### config.mk
export PLATFORM = asap7
export DESIGN_NAME = spram_arbiter_flat
export DESIGN_NICKNAME = d
export VERILOG_FILES = /design/src/rtl/spram_arbiter_pkg.sv /design/src/rtl/spram_arbiter_if.sv /design/src/rtl/spram_arbiter_rr_pick.sv /design/src/rtl/spram_arbiter.sv /design/src/flat_wrapper.sv
export SDC_FILE = /design/constraint.sdc
export NUM_CORES = 1
export LEC_CHECK = 0
export CAP_MARGIN = 5
export CORE_ASPECT_RATIO = 1.5
export CORE_UTILIZATION = 64
export CORNER = BC
export DETAILED_ROUTE_END_ITERATION = 7
export DONT_BUFFER_PORTS = 1
export GPL_TIMING_DRIVEN = 1
export PLACE_DENSITY = 0.82
export REMOVE_ABC_BUFFERS = 1
export SLEW_MARGIN = 20
export SYNTH_ARGS = -nofsm -noshare
export SYNTH_HDL_FRONTEND = slang
export SYNTH_SLANG_ARGS = --single-unit
export TNS_END_PERCENT = 10
### constraint.sdc
# times in ps, capacitances in fF
create_clock -name clk -period 320 [get_ports clk]
set_clock_uncertainty 15 [all_clocks]
set_input_delay 16 -clock clk [delete_from_list [all_inputs] [get_ports clk]]
set_output_delay 16 -clock clk [all_outputs]
set_load 1 [all_outputs]
### src/rtl/spram_arbiter_pkg.sv
// Shared types and defaults for the two-requester SPRAM arbiter.
package spram_arbiter_pkg;

  typedef enum logic {
    OWNER_A = 1'b0,
    OWNER_B = 1'b1
  } owner_e;

  localparam int DEF_ADDR_BITS = 15;
  localparam int DEF_WIDTH     = 8;
  localparam int DEF_MAX_BURST = 4;

  function automatic int cnt_width(input int max_burst);
    return (max_burst > 1) ? $clog2(max_burst) : 1;
  endfunction

  function automatic owner_e other_owner(input owner_e o);
    return (o == OWNER_A) ? OWNER_B : OWNER_A;
  endfunction

endpackage

### src/rtl/spram_arbiter_if.sv
// One requester port of the arbiter: req/gnt handshake plus read return.
interface spram_arbiter_if
  import spram_arbiter_pkg::*;
#(
  parameter int ADDR_BITS = DEF_ADDR_BITS,
  parameter int WIDTH     = DEF_WIDTH
);
  logic                 req;
  logic                 wren;
  logic [ADDR_BITS-1:0] addr;
  logic [WIDTH-1:0]     wdata;
  logic                 gnt;
  logic                 rvalid;
  logic [WIDTH-1:0]     rdata;

  modport master (
    output req, wren, addr, wdata,
    input  gnt, rvalid, rdata
  );

  modport slave (
    input  req, wren, addr, wdata,
    output gnt, rvalid, rdata
  );
endinterface

### src/rtl/spram_arbiter_rr_pick.sv
// Combinational two-way pick: a lone request always wins; under contention
// the previous owner keeps the RAM only while its burst allowance lasts.
module spram_arbiter_rr_pick
  import spram_arbiter_pkg::*;
(
  input  logic   a_req_i,
  input  logic   b_req_i,
  input  owner_e last_i,
  input  logic   burst_ok_i,
  output logic   a_gnt_o,
  output logic   b_gnt_o
);
  owner_e winner;

  always_comb begin
    winner  = burst_ok_i ? last_i : other_owner(last_i);
    a_gnt_o = 1'b0;
    b_gnt_o = 1'b0;
    if (a_req_i && b_req_i) begin
      a_gnt_o = (winner == OWNER_A);
      b_gnt_o = (winner == OWNER_B);
    end else begin
      a_gnt_o = a_req_i;
      b_gnt_o = b_req_i;
    end
  end
endmodule

### src/rtl/spram_arbiter.sv
// Shares one single-ported SPRAM between requesters A and B with round-robin,
// burst-bounded arbitration; read data returns one cycle after the grant.
module spram_arbiter
  import spram_arbiter_pkg::*;
#(
  parameter int ADDR_BITS = DEF_ADDR_BITS,
  parameter int WIDTH     = DEF_WIDTH,
  parameter int MAX_BURST = DEF_MAX_BURST
) (
  input  logic                 clk,
  input  logic                 reset,
  spram_arbiter_if.slave       a_if,
  spram_arbiter_if.slave       b_if,
  output logic                 mem_cs_o,
  output logic                 mem_wren_o,
  output logic [ADDR_BITS-1:0] mem_addr_o,
  output logic [WIDTH-1:0]     mem_wdata_o,
  input  logic [WIDTH-1:0]     mem_rdata_i
);
  localparam int              CNT_W   = cnt_width(MAX_BURST);
  localparam logic [CNT_W-1:0] CNT_TOP = CNT_W'(MAX_BURST - 1);

  owner_e           last_q, last_d;
  logic [CNT_W-1:0] burst_cnt_q, burst_cnt_d;
  logic             prev_gnt_q, prev_gnt_d;
  logic             a_rvalid_q, a_rvalid_d;
  logic             b_rvalid_q, b_rvalid_d;

  logic             a_gnt, b_gnt, gnt_any, burst_ok, same_owner;
  owner_e           gnt_owner;

  // Continuing a burst needs a grant in the immediately preceding cycle.
  assign burst_ok = prev_gnt_q && (burst_cnt_q < CNT_TOP);

  spram_arbiter_rr_pick u_pick (
    .a_req_i    (a_if.req & ~reset),
    .b_req_i    (b_if.req & ~reset),
    .last_i     (last_q),
    .burst_ok_i (burst_ok),
    .a_gnt_o    (a_gnt),
    .b_gnt_o    (b_gnt)
  );

  assign gnt_any     = a_gnt | b_gnt;
  assign gnt_owner   = b_gnt ? OWNER_B : OWNER_A;
  assign same_owner  = gnt_any && prev_gnt_q && (gnt_owner == last_q);

  assign a_if.gnt    = a_gnt;
  assign b_if.gnt    = b_gnt;
  assign a_if.rvalid = a_rvalid_q;
  assign b_if.rvalid = b_rvalid_q;
  assign a_if.rdata  = mem_rdata_i;
  assign b_if.rdata  = mem_rdata_i;

  always_comb begin
    mem_cs_o    = gnt_any;
    mem_wren_o  = 1'b0;
    mem_addr_o  = '0;
    mem_wdata_o = '0;
    if (a_gnt) begin
      mem_wren_o  = a_if.wren;
      mem_addr_o  = a_if.addr;
      mem_wdata_o = a_if.wdata;
    end else if (b_gnt) begin
      mem_wren_o  = b_if.wren;
      mem_addr_o  = b_if.addr;
      mem_wdata_o = b_if.wdata;
    end
  end

  always_comb begin
    last_d      = gnt_any ? gnt_owner : last_q;
    prev_gnt_d  = gnt_any;
    burst_cnt_d = '0;
    // A lone requester can be granted indefinitely; the count saturates.
    if (same_owner) begin
      burst_cnt_d = (burst_cnt_q == CNT_TOP) ? burst_cnt_q : burst_cnt_q + CNT_W'(1);
    end
    a_rvalid_d  = a_gnt & ~a_if.wren;
    b_rvalid_d  = b_gnt & ~b_if.wren;
  end

  always_ff @(posedge clk) begin
    if (reset) begin
      last_q      <= OWNER_B;
      burst_cnt_q <= '0;
      prev_gnt_q  <= 1'b0;
      a_rvalid_q  <= 1'b0;
      b_rvalid_q  <= 1'b0;
    end else begin
      last_q      <= last_d;
      burst_cnt_q <= burst_cnt_d;
      prev_gnt_q  <= prev_gnt_d;
      a_rvalid_q  <= a_rvalid_d;
      b_rvalid_q  <= b_rvalid_d;
    end
  end
endmodule

### src/flat_wrapper.sv
// flat-port wrapper written by rule: the top's interface ports become plain ports
module spram_arbiter_flat import spram_arbiter_pkg::*;
#(
  parameter int ADDR_BITS = DEF_ADDR_BITS,
  parameter int WIDTH     = DEF_WIDTH,
  parameter int MAX_BURST = DEF_MAX_BURST
)
  (clk, reset, mem_cs_o, mem_wren_o, mem_addr_o, mem_wdata_o, mem_rdata_i, a_if_req, a_if_wren, a_if_addr, a_if_wdata, a_if_gnt, a_if_rvalid, a_if_rdata, b_if_req, b_if_wren, b_if_addr, b_if_wdata, b_if_gnt, b_if_rvalid, b_if_rdata);
  spram_arbiter_if #(.ADDR_BITS(ADDR_BITS), .WIDTH(WIDTH)) a_if_i ();
  spram_arbiter_if #(.ADDR_BITS(ADDR_BITS), .WIDTH(WIDTH)) b_if_i ();
  input  logic clk;
  input  logic reset;
  output logic mem_cs_o;
  output logic mem_wren_o;
  output logic [ADDR_BITS-1:0] mem_addr_o;
  output logic [WIDTH-1:0] mem_wdata_o;
  input  logic [WIDTH-1:0] mem_rdata_i;
  input wire logic [$bits(a_if_i.req)-1:0] a_if_req;
  input wire logic [$bits(a_if_i.wren)-1:0] a_if_wren;
  input wire logic [$bits(a_if_i.addr)-1:0] a_if_addr;
  input wire logic [$bits(a_if_i.wdata)-1:0] a_if_wdata;
  output wire logic [$bits(a_if_i.gnt)-1:0] a_if_gnt;
  output wire logic [$bits(a_if_i.rvalid)-1:0] a_if_rvalid;
  output wire logic [$bits(a_if_i.rdata)-1:0] a_if_rdata;
  input wire logic [$bits(b_if_i.req)-1:0] b_if_req;
  input wire logic [$bits(b_if_i.wren)-1:0] b_if_wren;
  input wire logic [$bits(b_if_i.addr)-1:0] b_if_addr;
  input wire logic [$bits(b_if_i.wdata)-1:0] b_if_wdata;
  output wire logic [$bits(b_if_i.gnt)-1:0] b_if_gnt;
  output wire logic [$bits(b_if_i.rvalid)-1:0] b_if_rvalid;
  output wire logic [$bits(b_if_i.rdata)-1:0] b_if_rdata;
  assign a_if_i.req = a_if_req;
  assign a_if_i.wren = a_if_wren;
  assign a_if_i.addr = a_if_addr;
  assign a_if_i.wdata = a_if_wdata;
  assign a_if_gnt = a_if_i.gnt;
  assign a_if_rvalid = a_if_i.rvalid;
  assign a_if_rdata = a_if_i.rdata;
  assign b_if_i.req = b_if_req;
  assign b_if_i.wren = b_if_wren;
  assign b_if_i.addr = b_if_addr;
  assign b_if_i.wdata = b_if_wdata;
  assign b_if_gnt = b_if_i.gnt;
  assign b_if_rvalid = b_if_i.rvalid;
  assign b_if_rdata = b_if_i.rdata;
  spram_arbiter #(.ADDR_BITS(ADDR_BITS), .WIDTH(WIDTH), .MAX_BURST(MAX_BURST)) u_core (.clk(clk), .reset(reset), .a_if(a_if_i), .b_if(b_if_i), .mem_cs_o(mem_cs_o), .mem_wren_o(mem_wren_o), .mem_addr_o(mem_addr_o), .mem_wdata_o(mem_wdata_o), .mem_rdata_i(mem_rdata_i));
endmodule
==> results of run 1 <==
how the worst max path moves through the flow:
| stage | end | slack [ps] | cells after the start |
|---|---|---|---|
| 2_1_floorplan | u_core.last_q$_SDFFE_PP1P_ | 132 | 4 |
| 4_1_cts | mem_addr_o[10] | 96 | 4 |
| 3_5_place_dp | u_core.last_q$_SDFFE_PP1P_ | 123 | 4 |
| 5_1_grt | mem_addr_o[5] | 90 | 3 |
| 3_3_place_gp | u_core.last_q$_SDFFE_PP1P_ | 126 | 4 |
| 6_report | mem_wdata_o[4] | 94 | 3 |
timing repair:
action,in CTS,in global routing
endpoints found under the hold margin,6,0
hold buffers,9,0
setup endpoints to repair,0,0
cell families (layout without fill, tap and decap cells):
family | Yosys count | after routing
AND/OR/NAND/NOR | 63 | 63
AO/OA/AOI/OAI | 32 | 32
flip-flops | 6 | 6
buffers and inverters | 87 | 67
state kept, by name (all words and copies together) (netlist names):
| register | count |
|---|---|
| u_core.burst_cnt_q | 2 |
| u_core.a_if.rvalid | 1 |
| u_core.b_if.rvalid | 1 |
| u_core.last_q | 1 |
| u_core.prev_gnt_q | 1 |
critical path, delay by kind of cell, from the launching register on:
family	cells	cell delay [ps]
AO/OA/AOI/OAI	2	71
flip-flops	1	55
AND/OR/NAND/NOR	1	36
area by class of cell:
class / count / share of cell area
multi-input combinational: 95 / 0.6128
inverter: 55 / 0.1484
sequential: 6 / 0.1054
tap: 46 / 0.08077
timing repair buffer: 9 / 0.03951
clock buffer: 3 / 0.01317
power by group through the flow:
stage / clock, mW / sequential [mW] / combinational (mW)
5_1_grt: 0.0235 / 0.0319 / 0.0516
6_report: 0.0221 / 0.0319 / 0.0493
2_1_floorplan: 0 / 0.0323 / 0.0424
3_5_place_dp: 0 / 0.0325 / 0.0463
3_3_place_gp: 0 / 0.0324 / 0.0453
4_1_cts: 0.0224 / 0.0319 / 0.0494
placed cells by master (no fill, tap or decap):
cell type	synthesis	routed
OR5x1	1	1
AND4x2	2	2
AND3x1	2	2
INVx1	52	52
BUFx2	23	12
NOR2x1	3	3
OA211x2	2	2
INVx3	1	1
AOI21x1	28	28
NAND2x1	1	1
OR2x2	1	1
OR4x1	48	48
NOR3x1	2	2
OR3x1	2	2
AO21x1	2	2
DFFHQNx1	6	6
NOR2x2	1	1
INVx2	2	2
metal layers:
layer	GRT usage	routed length, um
M2	0.1465	104
M3	0.1785	183
M4	0.05493	48
M5	0.06590	55
M6	0.04167	15
M7	0	0
==> impl_metrics.tcl, run 1 <==
set metrics [dict create \
    synth_ff_type "DFFHQNx1" \
    status "finished, final reports clean" \
    p_sw_uw 39.97 \
    whs_path_depth 4 \
    p_total_uw 103.3 \
    critical_path_required_ps 289 \
    holdPathEnd "u_core.burst_cnt_q[1]$_SDFFE_PP0N_" \
    finalCritPeriodShare 0.7072 \
    synth_fa_ha_area_frac 0 \
    yosysUniqueCellTypes 20 \
    crit_fanout 25 \
    routed_via_density 7.140 \
    crit_path_end_kind "primary output" \
    cts_repair_resize_count 0 \
    overflow 0 \
    rows 23 \
    dp_hpwl_um 304.8 \
    synth_common_cells "INVx1, OR4x1, AOI21x1, BUFx2, DFFHQNx1" \
    vias 1528 \
    r2r_setup_slack_ps 116 \
    yosysSeqAreaShare 0.1024 \
    ys_async_sr_fraction 0 \
    cts.sinks 6 \
    clk_pin_slew_ps 9 \
    io_pins 105 \
    synth_compound_area_frac 0.2150 \
    power_frac_seq 0.309 \
    syn-cell-area_um2 17.09 \
    fp.coreArea_um2 25.82 \
    instances_no_fill 214 \
    place_congestion 0.5185 \
    remaining_drc_errors 0 \
    timing.slew.headroom 0.7452 \
    synth_comb_area_leader "simple AND/OR/NAND/NOR gates" \
    io_buffer_count 0 \
    synth_area_per_cell_um2 0.09089 \
    dieHeight_um 8.327 \
    r2r_cells 5 \
    period_needed_ps 226.3 \
    area.sequential_um2 1.750 \
    synth.top_cell.area_share 0.2867 \
    final_util 0.6431 \
    setup_viol 0 \
    dieArea_um2 51.78 \
    final_max_slew_viol_count 0 \
    worst_pin_slew_ps 81.54 \
    finalSetupTns_ps 0 \
    swShare 0.3870 \
    reg2reg_to "u_core.b_if.rvalid$_SDFF_PP0_" \
    fmax_mhz 4419 \
    ir_worst_vdd_mv 3.536 \
    crit_type "reg -> out" \
    htree_levels 1 \
    placed_area_um2 15.73 \
    p_leak_nw 9.049 \
    wire_per_inst_um 1.907 \
    timing.hold.ws_ps 3.551 \
    yosys.area_share.simple 0.3805 \
    arrival_ps 195 \
    drive_gt1_frac 0.1250 \
    start_util 0.6618 \
    die_x_um 6.218 \
    synth_largest_area_cell "OR4x1" \
    ys_ff_latch 6 \
    grtUsageTotal 0.09515 \
    p_int_uw 63.31 \
    rsz0062_at_grt "no" \
    grt_max_degree 29 \
    p_comb_frac 0.477 \
    cts-root-buf "BUFx2" \
    synthXorXnorAreaFrac 0 \
    postLayoutSetupSlackWorst_ps 93.71 \
    cts_tree "done" \
    maxCapViolCount 0 \
    max_stage_delay_ps 60 \
    crit_start "u_core.last_q$_SDFFE_PP1P_" \
    n_antenna_cell 0 \
    cp_cell_sequence "OA211x2, OR4x1, AOI21x1" \
    synthToLayoutAreaGrowth_pct -2.817 \
    grt_pass1_wl_um 616 \
    cts_buffers 3 \
    totalWireLength_um 408 \
    cp-start-kind "flop" \
    ant_nets 0 \
    final_cell_area_um2 16.61 \
    synth.most_common_cell "INVx1" \
    grt_pass1_vias 1569 \
    power_density_nw_per_um2 6220 \
    num-fill-cells 153 \
    multi_input_area_um2 10.18 \
    postCtsSetupBuffers 0 \
    p_clk_frac 0.214 \
    hp-start "b_if_req" \
    hold_viol_final 0 \
    syn_inst 188 \
    dp.cells 202 \
    hold_class "in -> reg" \
    dp_slack_ps 122.6 \
    first_iter_violations 48 \
    finalNetCount 230 \
    clock_path_buffers 2 \
    worstSkewPairLatency_ps 26 \
    synth_warnings 1 \
    crit_slowest_cell "OA211x2" \
    worstReg2RegStart "u_core.burst_cnt_q[1]$_SDFFE_PP0N_" \
    synthTopCellsByArea "OR4x1, AOI21x1, INVx1" \
    firstDrtPassIters 4 \
]
No activity file was read; power rests on OpenSTA's default activity.
==> run 2, diff against run 1 <==
--- a/config.mk
+++ b/config.mk
@@ -5,14 +5,15 @@
 export SDC_FILE = /design/constraint.sdc
 export NUM_CORES = 1
 export LEC_CHECK = 0
+export ABC_AREA = 1
 export CAP_MARGIN = 5
 export CORE_ASPECT_RATIO = 1.5
-export CORE_UTILIZATION = 64
+export CORE_UTILIZATION = 63
 export CORNER = BC
 export DETAILED_ROUTE_END_ITERATION = 7
 export DONT_BUFFER_PORTS = 1
 export GPL_TIMING_DRIVEN = 1
-export PLACE_DENSITY = 0.82
+export PLACE_DENSITY = 0.81
 export REMOVE_ABC_BUFFERS = 1
 export SLEW_MARGIN = 20
 export SYNTH_ARGS = -nofsm -noshare
==> constraint.sdc (replaced) <==
# times in ps, capacitances in fF
create_clock -name clk -period 220 [get_ports clk]
set_clock_uncertainty 15 [all_clocks]
set_input_delay 11 -clock clk [delete_from_list [all_inputs] [get_ports clk]]
set_output_delay 11 -clock clk [all_outputs]
set_load 1 [all_outputs]
==> run 2 against run 1 <==
  * Sequential share of layout area is 0.24 points lower
  * Largest power group unchanged
  * Power is 44% higher
  * First-iteration DRC count is 96% lower
  * Combinational power is 45% higher
  * Largest cell class unchanged
  * Final cell count is 15% lower
==> impl_metrics.tcl, run 2 <==
set metrics [dict create \
    grt_pass1_vias 1201 \
    worstSkewPairLatency_ps 26 \
    start_util 0.6639 \
    crit_fanout 21 \
    worstReg2RegStart "u_core.burst_cnt_q[1]$_SDFFE_PP0N_" \
    cp-start-kind "flop" \
    setup_viol 0 \
    power_density_nw_per_um2 8753 \
    vias 1163 \
    wire_per_inst_um 1.862 \
    totalWireLength_um 337 \
    routed_via_density 6.425 \
    finalCritPeriodShare 0.9752 \
    timing.slew.headroom 0.7535 \
    yosysUniqueCellTypes 20 \
    ir_worst_vdd_mv 4.029 \
    layout_common_cells "OAI21x1, BUFx2, NAND2x2" \
    dieArea_um2 50.37 \
    overflow 0 \
    synth_comb_area_leader "compound AO/OA/AOI/OAI gates" \
    num-fill-cells 139 \
    grt_pass1_wl_um 531 \
    synth_common_cells "OAI21x1, BUFx2, NAND2x2, NAND2x1" \
    maxCapViolCount 0 \
    first_iter_violations 2 \
    hold_class "in -> reg" \
    synthXorXnorAreaFrac 0.01982 \
    io_buffer_count 0 \
    final_common_cell "OAI21x1" \
    final_cell_area_um2 16.99 \
    synthTopCellsByArea "OAI21x1, NAND2x2, DFFHQNx1" \
    wl_m4_um 48 \
    dp.cells 163 \
    placed_area_um2 15.38 \
    crit_path_end_kind "primary output" \
    final_max_slew_viol_count 0 \
    r2r_cells 7 \
    period_needed_ps 214.5 \
    hp-start "a_if_wren" \
    synth_largest_area_cell "OAI21x1" \
    fmax_mhz 4661 \
    dieHeight_um 8.207 \
    synth_compound_area_frac 0.3874 \
    status "finished, final reports clean" \
    m2_length_um 79 \
    ys_ff_latch 6 \
    clock_path_buffers 2 \
    firstDrtPassIters 2 \
    synth_fa_ha_area_frac 0 \
    syn_inst 140 \
    reg2reg_to "u_core.a_if.rvalid$_SDFF_PP0_" \
    largest_reg_flops 2 \
    worst_pin_slew_ps 78.89 \
    largest-register "u_core.burst_cnt_q" \
    synthToLayoutAreaGrowth_pct 4.954 \
    synth.top_cell.area_share 0.3604 \
    whs_path_depth 4 \
    cts_buffers 3 \
    syn-cell-area_um2 16.18 \
    drive_gt1_frac 0.3285 \
    ys_async_sr_fraction 0 \
    rsz0062_at_grt "no" \
    grtUsageTotal 0.08363 \
    finalSetupTns_ps 0 \
    synth_area_per_cell_um2 0.1156 \
    crit_type "reg -> out" \
    p_total_uw 148.7 \
    instances_no_fill 181 \
    clk_pin_slew_ps 9 \
    fp.coreArea_um2 24.38 \
    hold_viol_final 0 \
    dr_wl_m3_um 146 \
    finalNetCount 199 \
    grt_max_degree 27 \
    dp_slack_ps 24.03 \
    cts.sinks 6 \
    synth_ff_type "DFFHQNx1" \
    critical_path_required_ps 194 \
    synth.most_common_cell "OAI21x1" \
    arrival_ps 189 \
    remaining_drc_errors 0 \
    dp_hpwl_um 281.9 \
    rows 22 \
    n_antenna_cell 0 \
    htree_levels 1 \
    place_congestion 0.5195 \
    yosysSeqAreaShare 0.1081 \
    cts-root-buf "BUFx2" \
    ant_nets 0 \
    die_x_um 6.138 \
    p_leak_nw 11.43 \
    synth_warnings 1 \
    cts_tree "done" \
    r2r_setup_slack_ps 33 \
    holdPathEnd "u_core.a_if.rvalid$_SDFF_PP0_" \
    yosys.area_share.simple 0.2838 \
    postLayoutSetupSlackWorst_ps 5.453 \
    io_pins 105 \
]
[run 2: cell count changes in the layout (fill, tap and decap cells not counted), sizes merged, moves of 8 or more]
cell	before	now
OAI21	0	50
OR4	48	0
INV	55	13
AOI21	28	0
NAND2	1	26
BUF	12	22
NOR2	4	12
[run 2: what timing repair did]
action,in CTS,in global routing
hold buffers,12,0
setup endpoints to repair,15,21
gates resized for setup,2,2
endpoints found under the hold margin,6,0
setup buffers,0,3
pin swaps,1,1
[run 2: final cells by class]
class / instances / area [um^2] / share of cell area
repair buffers: 19 / 1.895 / 0.1116
inverters: 13 / 0.6561 / 0.03863
flip-flops and latches: 6 / 1.750 / 0.1030
clock buffers: 3 / 0.2187 / 0.01288
well taps: 44 / 1.283 / 0.07554
multi-input cells: 96 / 11.18 / 0.6584
[run 2: through the flow]
| stage | utilization | hold slack (ps) |
|---|---|---|
| 2_1_floorplan | - | -7.600 |
| 4_1_cts | 0.6812 | 0.3759 |
| 6_report | 0.6968 | 1.420 |
| 5_1_grt | 0.6968 | 1.407 |
| 3_5_place_dp | 0.6310 | -7.188 |
| 3_3_place_gp | 0.6310 | -7.249 |
[run 2: logic make-up after synthesis]
family / count (synthesis)
flops: 6
buf+inv: 38
xor+xnor: 2
simple gates: 41
compound gates: 53
[run 2: worst max-delay path by stage]
stage,to,from,slack [ps]
after CTS,mem_wdata_o[5],u_core.burst_cnt_q[0]$_SDFFE_PP0N_,3
after floorplan,u_core.last_q$_SDFFE_PP1P_,u_core.burst_cnt_q[0]$_SDFFE_PP0N_,18
after global routing,mem_wdata_o[4],u_core.burst_cnt_q[1]$_SDFFE_PP0N_,2
after global placement,u_core.a_if.rvalid$_SDFF_PP0_,u_core.burst_cnt_q[0]$_SDFFE_PP0N_,29
after detailed placement,u_core.a_if.rvalid$_SDFF_PP0_,u_core.burst_cnt_q[0]$_SDFFE_PP0N_,24
final,mem_addr_o[9],u_core.prev_gnt_q$_SDFF_PP0_,5
[run 2: routing by layer]
metal,track usage,share of wire
M7,0,0
M3,0.1496,0.43
M6,0.03516,0.039
M5,0.06140,0.15
M4,0.05975,0.14
M2,0.1260,0.23
[run 2: power breakdown]
part / internal (mW) / total, mW / switching, mW
registers: 0.0436 / 0.0452 / 0.00158
clock network: 0.0181 / 0.0322 / 0.0141
logic: 0.0292 / 0.0713 / 0.0421
[run 2: critical path, stage by stage (launching register included)]
cell      delay, ps
DFFHQNx1         39
INVx2             9
OAI21x1          15
XOR2x2           30
NOR2x2           16
BUFx12f          21
OAI21x1          16
NAND2x2           8
==> run 3, diff against run 2 <==
--- a/config.mk
+++ b/config.mk
@@ -6,17 +6,19 @@
 export NUM_CORES = 1
 export LEC_CHECK = 0
 export ABC_AREA = 1
+export BUFFER_PORTS_ARGS = -buffer_cell BUFx4_ASAP7_75t_R
 export CAP_MARGIN = 5
 export CORE_ASPECT_RATIO = 1.5
-export CORE_UTILIZATION = 63
+export CORE_UTILIZATION = 37
 export CORNER = BC
 export DETAILED_ROUTE_END_ITERATION = 7
-export DONT_BUFFER_PORTS = 1
 export GPL_TIMING_DRIVEN = 1
-export PLACE_DENSITY = 0.81
+export PLACE_DENSITY = 0.82
 export REMOVE_ABC_BUFFERS = 1
 export SLEW_MARGIN = 20
 export SYNTH_ARGS = -nofsm -noshare
 export SYNTH_HDL_FRONTEND = slang
+export SYNTH_HIERARCHICAL = 1
+export SYNTH_MINIMUM_KEEP_SIZE = 0
 export SYNTH_SLANG_ARGS = --single-unit
 export TNS_END_PERCENT = 10
==> run 3 against run 2 <==
  * The run now ends with setup timing unresolved
  * Area after synthesis is 24% lower
  * Power is 36% higher
  * First-iteration DRC count grew to 2.5 times the previous value
  * Non-clock buffer count is 78 higher
  * Worst hold slack worse by 0.16 ps
  * Cell area is 31% higher
  * Critical path type unchanged
==> impl_metrics.tcl, run 3 <==
set metrics [dict create \
    routed_via_density 4.820 \
    io_buffer_count 80 \
    power_frac_seq 0.218 \
    rsz0062_at_grt "yes" \
    cts.sinks 6 \
    place_congestion 0.5247 \
    largest_reg_flops 2 \
    placed_area_um2 20.43 \
    cts_buffers 3 \
    largest-register "u_core/burst_cnt_q" \
    p_int_uw 136.5 \
    dieHeight_um 9.046 \
    crit_path_end_kind "primary output" \
    synthTopCellsByArea "OAI22x1, INVx1, DFFHQNx1" \
    clock_path_buffers 2 \
    ir_worst_vdd_mv 3.900 \
    p_sw_uw 65.06 \
    yosysUniqueCellTypes 20 \
    syn_inst 131 \
    fp.coreArea_um2 31.35 \
    dp.cells 245 \
    maxCapViolCount 0 \
    htree_levels 1 \
    hold_viol_final 0 \
    ant_nets 0 \
    cts-root-buf "BUFx2" \
    start_util 0.3907 \
    violations "setup timing" \
    synth_largest_area_cell "OAI22x1" \
    fmax_mhz 4476 \
    cts_tree "done" \
    synth.top_cell.area_share 0.2738 \
    final_util 0.7098 \
    p_leak_nw 13.79 \
    synth_warnings 34 \
    dieArea_um2 60.58 \
    ys_async_sr_fraction 0 \
    worstSkewPairLatency_ps 27 \
    p_comb_frac 0.615 \
    syn-cell-area_um2 12.25 \
    p_clk_frac 0.167 \
    totalWireLength_um 383 \
    io_pins 105 \
    grt_pass1_vias 1393 \
    wire_per_inst_um 1.467 \
    instances_no_fill 261 \
    first_iter_violations 5 \
    synthToLayoutAreaGrowth_pct 81.67 \
    overflow 0 \
    synth.most_common_cell "INVx1" \
    n_antenna_cell 0 \
    multi_input_area_um2 6.036 \
    ys_ff_latch 6 \
    drive_gt1_frac 0.5213 \
    finalCritPeriodShare 1.016 \
    grt_pass1_wl_um 614 \
    yosysSeqAreaShare 0.1429 \
    critical_path_required_ps 194 \
    synth_common_cells "INVx1, OAI22x1, BUFx2, DFFHQNx1" \
    power_density_nw_per_um2 9058 \
    num-fill-cells 170 \
    crit_fanout 8 \
    synth_ff_type "DFFHQNx1" \
    final_cell_area_um2 22.25 \
    dp_hpwl_um 329.7 \
    crit_type "reg -> out" \
    hold_class "in -> reg" \
    arrival_ps 197 \
    period_needed_ps 223.4 \
    worst_pin_slew_ps 32.41 \
    firstDrtPassIters 2 \
    vias 1258 \
    timing.slew.headroom 0.8987 \
    area.sequential_um2 1.750 \
    layout_common_cells "BUFx4, INVx1, BUFx4f" \
    remaining_drc_errors 0 \
    clk_pin_slew_ps 10 \
    r2r_setup_slack_ps 26 \
    final_max_slew_viol_count 0 \
    status "finished, violations left" \
    swShare 0.3228 \
    grt_max_degree 11 \
    rows 25 \
    finalSetupTns_ps -39.45 \
    finalNetCount 273 \
    synth_area_per_cell_um2 0.09349 \
    cp-start-kind "flop" \
    die_x_um 6.697 \
    setup_viol 23 \
    postLayoutSetupSlackWorst_ps -3.415 \
    grtUsageTotal 0.08206 \
]
[run 3: changes by cell type after synthesis, sizes merged, moves of 2 or more]
cell    delta
NAND2     -20
OAI21     -50
AOI211     -2
OAI22     +23
NOR3       +2
AOI21      +2
BUF        -5
NOR2       -9
XNOR2      +2
INV       +45
AND2       +3
[run 3: final timing paths]
kind                                start                                  to  depth (start not counted)
min reg2reg    u_core/last_q$_SDFFE_PP1P_  u_core/burst_cnt_q[0]$_SDFFE_PP0N_                          2
min                             b_if_wren       u_core/b_if.rvalid$_SDFF_PP0_                          4
max reg2reg  u_core/prev_gnt_q$_SDFF_PP0_  u_core/burst_cnt_q[1]$_SDFFE_PP0N_                         10
max          u_core/prev_gnt_q$_SDFF_PP0_                      mem_wdata_o[1]                          9
[run 3: kinds of logic after synthesis]
group | after synthesis | share of synthesized area
buffers and inverters | 78 | 0.3643
AO/OA/AOI/OAI | 27 | 0.3083
AND/OR/NAND/NOR | 17 | 0.1429
flip-flops | 6 | 0.1429
XOR/XNOR | 3 | 0.04167
[run 3: power groups by stage]
stage	combinational, mW	clock (mW)	sequential (mW)
floorplan	0.0492	0	0.0449
global placement	0.112	0	0.0450
detailed placement	0.113	0	0.0450
CTS	0.124	0.0330	0.0439
global route	0.128	0.0363	0.0438
finish	0.124	0.0337	0.0438
[run 3: layout make-up]
type	count	area share
sequential	6	0.07864
tap	50	0.06553
inverter	58	0.1173
timing repair buffer	97	0.4574
multi-input combinational	47	0.2713
clock buffer	3	0.009830
[run 3: layer usage]
| layer | global-route usage | routed length [um] | share of wire | up-vias |
|---|---|---|---|---|
| M4 | 0.05921 | 55 | 0.14 | 42 |
| M5 | 0.04698 | 40 | 0.10 | 24 |
| M3 | 0.1536 | 166 | 0.43 | 98 |
| M7 | 0 | 0 | 0 | - |
| M1 | - | - | - | 526 |
| M6 | 0.04398 | 19 | 0.050 | 4 |
| M2 | 0.1212 | 101 | 0.26 | 564 |
[run 3: worst max-delay path, cell delays in order, from the launching register on]
cell      delay (ps)
DFFHQNx1          39
INVx1              7
OA21x2            16
XNOR2x1           17
AOI21x1           18
INVx5             11
NAND2x2           13
BUFx6f            19
OAI22x1           12
BUFx4f            15
[run 3: repair_timing]
item,4_1_cts,5_1_grt
endpoints found under the setup margin,24,24
cloned,1,0
hold buffers,4,0
setup buffers,7,1
gates resized for setup,28,1
hold endpoints to repair,2,0
pin swaps,4,5
[run 3: metrics by stage]
stage	total power, mW	worst slack [ps]	hold WS, ps
floorplan	0.09417	-3.757	-7.609
global placement	0.1574	9.446	7.043
detailed placement	0.1585	5.912	7.043
CTS	0.2006	-3.031	1.149
global route	0.2085	-11.04	1.056
finish	0.2015	-3.415	1.257
